**config.mk**
```make
export PLATFORM = asap7
export DESIGN_NAME = count_monitor
export DESIGN_NICKNAME = d
export VERILOG_FILES = /design/src/rtl/count_monitor.sv
export SDC_FILE = /design/constraint.sdc
export NUM_CORES = 1
export LEC_CHECK = 0
export BUFFER_PORTS_ARGS = -buffer_cell BUFx2_ASAP7_75t_R
export CORE_ASPECT_RATIO = 2
export CORE_UTILIZATION = 55
export CORNER = BC
export CTS_BUF_LIST = BUFx2_ASAP7_75t_R
export CTS_CLUSTER_SIZE = 20
export DETAILED_ROUTE_END_ITERATION = 10
export GPL_ROUTABILITY_DRIVEN = 0
export GPL_TIMING_DRIVEN = 0
export PLACE_DENSITY_LB_ADDON = 0.2
export SYNTH_ARGS = -nofsm -noshare
export SYNTH_HDL_FRONTEND = slang
export SYNTH_SLANG_ARGS = --single-unit
export TNS_END_PERCENT = 10
```
**constraint.sdc**
```tcl
# times in ps, capacitances in fF
create_clock -name clk -period 340 [get_ports clk]
set_clock_uncertainty 20 [all_clocks]
set_input_delay 34 -clock clk [delete_from_list [all_inputs] [get_ports clk]]
set_output_delay 34 -clock clk [all_outputs]
set_load 1 [all_outputs]
```
**src/rtl/count_monitor.sv**
```systemverilog
// -----------------------------------------------------------------------------
// count_monitor
//
// Integrity checker for a free-running up-counter interface (en, count).
// Every cycle it predicts the next count from the previous sample:
//    expected = prev + prev_en  (mod 2^WIDTH)
// This covers both hold (en low) and wrap-around. After LOCK_CNT consecutive
// correct samples the monitor locks (TRACK). Once locked, each mismatch pulses
// `error` and bumps a saturating error counter. ERR_LIMIT consecutive
// mismatches move it to a sticky FAULT state that only rst/clr can leave.
//
// Parameters
//    WIDTH     : width of the monitored count
//    LOCK_CNT  : consecutive matches needed to lock        (1..15)
//    ERR_LIMIT : consecutive mismatches in TRACK -> FAULT  (1..15)
//    ECW       : width of the error counter
//
// Ports
//    clk       : system clock, rising edge
//    rst       : synchronous active-high reset
//    en        : counter enable (same net that drives the counter)
//    count     : counter output being monitored
//    clr       : synchronous clear, behaves as rst (rst has priority)
//    locked    : high while in TRACK
//    error     : one-cycle pulse per mismatch detected in TRACK
//    fault     : high while in FAULT
//    err_count : saturating count of mismatches detected in TRACK
//    expected  : prediction for the current cycle's count
// -----------------------------------------------------------------------------
module count_monitor #(
   parameter int unsigned WIDTH     = 5,
   parameter int unsigned LOCK_CNT  = 4,
   parameter int unsigned ERR_LIMIT = 3,
   parameter int unsigned ECW       = 8
) (
   input  logic             clk,
   input  logic             rst,
   input  logic             en,
   input  logic [WIDTH-1:0] count,
   input  logic             clr,
   output logic             locked,
   output logic             error,
   output logic             fault,
   output logic [ECW-1:0]   err_count,
   output logic [WIDTH-1:0] expected
);

   typedef enum logic [1:0] {
      S_IDLE,
      S_SYNC,
      S_TRACK,
      S_FAULT
   } state_t;

   // Run counters are 4 bits; one extra bit on the increment makes the
   // "would reach the limit" compare free of wrap-around.
   localparam logic [4:0] LOCK_V = 5'(LOCK_CNT);
   localparam logic [4:0] ERR_V  = 5'(ERR_LIMIT);

   state_t           state;
   state_t           state_n;
   logic [WIDTH-1:0] prev;
   logic             prev_en;
   logic [3:0]       good_run;
   logic [3:0]       good_run_n;
   logic [3:0]       bad_run;
   logic [3:0]       bad_run_n;
   logic [ECW-1:0]   err_count_n;
   logic             error_n;
   logic [4:0]       good_inc;
   logic [4:0]       bad_inc;
   logic             match;

   // ---------------------------------------------------------------------------
   // State and data registers
   // ---------------------------------------------------------------------------
   always_ff @(posedge clk) begin
      if (rst || clr) begin
         state     <= S_IDLE;
         prev      <= '0;
         prev_en   <= 1'b0;
         good_run  <= '0;
         bad_run   <= '0;
         err_count <= '0;
         error     <= 1'b0;
      end else begin
         state     <= state_n;
         prev      <= count;
         prev_en   <= en;
         good_run  <= good_run_n;
         bad_run   <= bad_run_n;
         err_count <= err_count_n;
         error     <= error_n;
      end
   end

   // ---------------------------------------------------------------------------
   // Prediction. prev/prev_en are zero throughout IDLE, so expected reads 0
   // there without special-casing.
   // ---------------------------------------------------------------------------
   always_comb begin
      expected = prev + {{(WIDTH-1){1'b0}}, prev_en};
      match    = (count == expected);
   end

   // ---------------------------------------------------------------------------
   // Next-state and run/error bookkeeping
   // ---------------------------------------------------------------------------
   always_comb begin
      state_n     = state;
      good_run_n  = good_run;
      bad_run_n   = bad_run;
      err_count_n = err_count;
      error_n     = 1'b0;
      good_inc    = {1'b0, good_run} + 5'd1;
      bad_inc     = {1'b0, bad_run} + 5'd1;

      unique case (state)
         S_IDLE: begin
            // One capture cycle; no compare because prev is not yet valid.
            state_n = S_SYNC;
         end

         S_SYNC: begin
            if (match) begin
               if (good_inc >= LOCK_V) begin
                  state_n    = S_TRACK;
                  good_run_n = '0;
               end else begin
                  good_run_n = good_inc[3:0];
               end
            end else begin
               good_run_n = '0;
            end
         end

         S_TRACK: begin
            if (match) begin
               bad_run_n = '0;
            end else begin
               error_n = 1'b1;
               if (err_count != '1) begin
                  err_count_n = err_count + ECW'(1);
               end
               // The final pulse and count increment still occur on the
               // transition into FAULT.
               bad_run_n = bad_inc[3:0];
               if (bad_inc >= ERR_V) begin
                  state_n = S_FAULT;
               end
            end
         end

         S_FAULT: begin
            // Sticky; only rst/clr leave. Counters frozen.
            state_n = S_FAULT;
         end

         default: begin
            state_n = S_IDLE;
         end
      endcase
   end

   // ---------------------------------------------------------------------------
   // Status outputs decoded from the registered state
   // ---------------------------------------------------------------------------
   always_comb begin
      locked = (state == S_TRACK);
      fault  = (state == S_FAULT);
   end

endmodule

```
==> results.toml, run 1 <==
[status]
status = "finished clean"

[cts]
cts_resized = 0
cts_tree = "built"
cts_setup_buffers = 0
clock_path_buffers = 2
path_clk_slew_ps = 30
clkSinkCount = 23
cts_buffers = 3
root_buffer = "BUFx2"
clk_latency_ps = 36
htree_levels = 1
cts_hold_buf = 9

[floorplan]
core-area_um2 = 32.81
fp-row-count = 30
io_pins = 25
dieArea_um2 = 62.26
fp.dieH_um = 10.20
initial_core_util_pct = 56.45
dieWidth_um = 6.102

[route]
num_vias = 1253
drcViolationCount = 0
wl_m4_um = 23
wl_m2_um = 107
drt_iter0_drc = 37
wire_per_inst_um = 1.203
top_layer = "M5"
drt_wl_total_um = 284
drt_first_pass_iters = 2
vias_per_cell = 5.309
wl_m3_um = 140
ant_nets = 0

[run]
cap_violations = 0

[finish]
stdcell_count = 236
drive_gt1_share_pct = 46.59
fin_util_pct = 69.96
synthToLayoutAreaGrowth_pct = 23.93
final_nets = 186
fin_area_um2 = 22.95
diodes = 0
multi_input_comb_area_um2 = 10.41
seq_area_um2 = 6.707
nFillCells = 197

[setup_path]
r2r_start = "prev_en$_SDFF_PP0_"
reg2reg_slack_ps = 85
crit_path_start = "prev_en$_SDFF_PP0_"
critPathRequiredTime_ps = 349
path_class = "reg -> reg"
cpPeakStageDelay_ps = 42
worstPathMaxFanout = 10
path_common_cell = "BUFx6f"
crit_chain = "BUFx6f, OR5x1, XNOR2x1, XOR2x2, AND3x2, BUFx6f, AND4x1, OA21x2"
cp-end-kind = "flop"
endpoint = "state[1]$_SDFFE_PP0P_"
critical_path.slowest_cell = "DFFHQNx1"
cp.arrival_ps = 264
rr_worst_depth = 8
worstSetupStartpointType = "flop"
worstReg2RegEnd = "state[1]$_SDFFE_PP0P_"

[global_route]
grtUsageTotal_pct = 6.322
grt_max_degree = 14
grt_pass1_wl_um = 506
grt_pass1_vias = 1302
grt_overflow = 0

[yosys]
synthesis.area_um2 = 18.52
synthArstFlopShare_pct = 0
syn-num-nets = 148
synth_cell_types = 31
seq_area_frac_synth_pct = 36.22
yosys-top-cells-count = "23 x DFFHQNx1, 20 x INVx1, 11 x AND2x2"
synth_area_leaders = "DFFHQNx1 36%, XNOR2x2 6.1%, AND2x2 5.2%"
avgSynthCellArea_um2 = 0.1332
yosysMostFrequentCell = "DFFHQNx1"
ys.flop_type = "DFFHQNx1"
synth_seq_cells = 23
synthCells = 139
synth_top_area_cell = "DFFHQNx1"
yosys.area.top_type_share_pct = 36.22
yosysWarnings = 1

[sta]
fmax_mhz = 3923
fin_crit_sh_pct = 74.98
slew_viol_final = 0
finalSetupViolations = 0
worst_pin_slew_ps = 47.52
period_needed_ps = 254.9
timing.final.ws_setup_ps = 85.08
whs_ps = 1.366
tns_ps = 0
max-slew-margin-rel_pct = 85.15
final-hold-violation-count = 0
rsz0062_at_grt = "false"

[pwr]
p_leak_nw = 14.29
power.total_mw = 0.1752
ir_worst_vdd_mv = 2.296
p_per_area_mw_per_mm2 = 7636

[placement]
place_inst = 223
hpwl_um = 221.5
io_buffers = 24
placed_area_um2 = 22.02
place_ws_ps = 84.92

[min_path]
min_from = "rst"
hold_class = "in -> reg"
-- layer usage --
metal	GRT usage, %	vias to the layer above
M6	0	0
M1	-	540
M3	12.72	46
M4	2.335	18
M5	3.080	0
M2	12.68	649
M7	0	-
-- cell usage in the layout, fill, tap and decap left out, drive strengths merged, types with 5 or more instances in the layout --
master	count
NOR2	6
XNOR2	9
INV	21
AND3	8
OR4	7
NAND2	5
DFFHQN	23
OAI21	7
XOR2	6
AND2	11
BUF	41
-- state kept, by name (all words and copies together), names as in the netlist --
name and flops:
bad_run 4, err_count 8, prev_en 1, prev 5, state 2, good_run 2, error 1
-- report_power, final --
part           internal (mW)  leakage (nW)  switching, mW  total (mW)
sequential             0.102          3.78        0.00135       0.104
combinational         0.0147          10.3         0.0115      0.0263
clock                 0.0131         0.163         0.0321      0.0452
-- layout make-up --
class,count,area share [%]
buffer,5,2.287
clock buffer,3,0.9530
clock inverter,1,0.2541
inverter,20,3.812
multi-input combinational,91,45.36
sequential,23,29.22
tap,60,7.624
timing repair buffer,33,10.48
-- kinds of logic after synthesis --
family,count (synthesis),synth area share (%)
DFF,23,36.22
AOI/OAI and AO/OA,24,16.54
xor gates and xnor gates,15,13.15
buffers and inverters,25,7.559
and+or+nand+nor,52,26.54
-- worst max-delay path: cells and delay by family, from the launching register on --
family                    cells  cell delay (ps)
AOI/OAI and AO/OA             1               16
xor gates and xnor gates      2               50
buffers and inverters         2               35
DFF                           1               42
and+or+nand+nor               3               84
-- how the worst min path moves through the flow --
stage	end	slack, ps	cells past startpoint
6_report	error$_SDFF_PP0_	1	3
5_1_grt	prev[1]$_SDFF_PP0_	0.5	3
4_1_cts	error$_SDFF_PP0_	1	3
3_5_place_dp	err_count[7]$_SDFFE_PP0P_	21	1
3_3_place_gp	err_count[7]$_SDFFE_PP0P_	21	1
2_1_floorplan	prev[0]$_SDFF_PP0_	17	1
Power figures use the tool's default switching activity.
==> inputs of run 2 (changes only) <==
==> constraint.sdc (replaced) <==
# times in ps, capacitances in fF
create_clock -name clk -period 245 [get_ports clk]
set_clock_uncertainty 20 [all_clocks]
set_input_delay 24.5 -clock clk [delete_from_list [all_inputs] [get_ports clk]]
set_output_delay 24.5 -clock clk [all_outputs]
set_load 1 [all_outputs]
==> run 2 against run 1 <==
  * Via count increased by 6.9%
  * Combinational power grew 63%
  * Register-to-register slack worse by 84 ps
  * Wire length grew 5.6%
  * First-iteration DRC count down 5.4%
  * Sequential share of layout area fell by 1.4 points
  * Largest power group unchanged
  * Power increased by 43%
  * Setup slack got worse by 84 ps
  * Hold slack improved by 0.90 ps
  * Clock power grew 39%
  * Global-route usage rose by 0.46 points
  * Final cell count rose by 4.7%
==> results.toml, run 2 (synthesis gave the netlist of run 1 again) <==
[status]
status = "finished clean"

[setup_path]
critical_path.slowest_cell = "DFFHQNx1"
reg2reg_slack_ps = 1
path_class = "reg -> reg"
worstSetupStartpointType = "flop"
cpPeakStageDelay_ps = 42
r2r_start = "prev_en$_SDFF_PP0_"
cp-end-kind = "flop"
crit_chain = "BUFx6f, OR5x1, XNOR2x1, XOR2x2, AND3x4, BUFx12f, AND4x1, OA21x2"
worstPathMaxFanout = 9
cp.arrival_ps = 252
crit_path_start = "prev_en$_SDFF_PP0_"
critPathRequiredTime_ps = 254

[sta]
finalSetupViolations = 0
fmax_mhz = 4105
final-hold-violation-count = 0
slew_viol_final = 0
rsz0062_at_grt = "true"
fin_crit_sh_pct = 99.43
worst_pin_slew_ps = 46.72
max-slew-margin-rel_pct = 85.40
tns_ps = 0
period_needed_ps = 243.6
timing.final.ws_setup_ps = 1.394

[global_route]
grtUsageTotal_pct = 6.780
grt_max_degree = 14
grt_pass1_wl_um = 546
grt_pass1_vias = 1386
grt_overflow = 0

[route]
drt_first_pass_iters = 2
ant_nets = 0
vias_per_cell = 5.425
num_vias = 1340
drt_wl_total_um = 300
wire_per_inst_um = 1.215
drcViolationCount = 0
drt_iter0_drc = 35

[finish]
final_common_cell = "BUFx2"
largest-register = "err_count"
nFillCells = 190
final_nets = 197
drive_gt1_share_pct = 49.73
largest_reg_flops = 8
diodes = 0
top_regs = "err_count (8), prev (5), bad_run (4)"
multi_input_comb_area_um2 = 10.51
seq_area_um2 = 6.707
final_cell_mix = "44 x BUFx2, 23 x DFFHQNx1, 20 x INVx1"
synthToLayoutAreaGrowth_pct = 30.15

[pwr]
power.total_mw = 0.2499
p_per_area_mw_per_mm2 = 10370
p_seq_share_pct = 57.6
switching_power_mw = 0.06417
ir_worst_vdd_mv = 3.078
p_leak_nw = 15.39
combPwrFrac_pct = 17.2
clkPwrFrac_pct = 25.2
netSwitchingFraction_pct = 25.68
power.internal_mw = 0.1857

[floorplan]
initial_core_util_pct = 56.45
core-area_um2 = 32.81
fp-row-count = 30
dieWidth_um = 6.102
fp.dieH_um = 10.20
dieArea_um2 = 62.26
io_pins = 25

[run]
cap_violations = 0

[cts]
cts_buffers = 3
htree_levels = 1
cts_tree = "built"
path_clk_slew_ps = 29
root_buffer = "BUFx2"
clk_latency_ps = 36
clock_path_buffers = 2
clkSinkCount = 23

[min_path]
hold_class = "in -> reg"
min_from = "en"

[placement]
io_buffers = 24
hpwl_um = 231.5
place_ws_ps = -7.898
[run 2: cell count changes in the layout (fill, tap and decap cells not counted)]
cell / change
AND3x2: -1
BUFx3: +4
AND3x4: +1
BUFx12f: +1
BUFx2: +6
[run 2: routing by layer]
metal  GRT usage [%]  share of wire [%]  wire [um]  up-vias
M7                 0                  0          0        -
M6                 0                  0          0        0
M5             3.149                4.3         13        0
M4             2.123                7.7         23       15
M3             14.80                 54        161       56
M2             12.64                 34        102      708
M1                 -                  -          -      561
[run 2: final timing paths]
kind,to,depth (start not counted)
max reg2reg,state[1]$_SDFFE_PP0P_,8
min,prev_en$_SDFF_PP0_,4
min reg2reg,err_count[7]$_SDFFE_PP0P_,1
max,state[1]$_SDFFE_PP0P_,8
[run 2: area by class of cell]
cell class              instances  area share (%)
flip-flops and latches         23           27.83
plain buffers                   5           2.662
inverters                      20           3.630
multi-input cells              91           43.62
repair buffers                 44           13.85
well taps                      60           7.260
clock inverters                 1          0.2420
clock buffers                   3          0.9074
[run 2: power by group through the flow]
stage | clock network [mW] | registers, mW | logic, mW
6_report | 0.0630 | 0.144 | 0.0429
4_1_cts | 0.0632 | 0.144 | 0.0421
3_5_place_dp | 0 | 0.150 | 0.0340
5_1_grt | 0.0675 | 0.144 | 0.0447
3_3_place_gp | 0 | 0.150 | 0.0338
2_1_floorplan | 0 | 0.149 | 0.0262
[run 2: what timing repair did]
item                                    in CTS  in global routing
endpoints found under the hold margin        8                  0
setup buffers                                4                  1
resized for setup                            1                  0
cloned                                       0                  0
hold buffers                                15                  0
endpoints found under the setup margin       3                  7
pin swaps                                    4                  3
[run 2: worst max-delay path: cells and delay by family, from the launching register on]
kind | cells | cell delay [ps]
and+or+nand+nor | 3 | 80
buffers and inverters | 2 | 30
AOI/OAI and AO/OA | 1 | 16
DFF | 1 | 42
xor gates and xnor gates | 2 | 47
[run 2: through the flow]
stage               hold WS (ps)  area (um^2)  util, %  std cells
global placement           19.39        22.12    67.42        223
floorplan                  7.455        18.62        -        139
global route              0.7699        24.10    73.47        247
finish                     2.261        24.10    73.47        247
CTS                        1.766        24.01    73.20        246
detailed placement         19.59        22.12    67.42        223
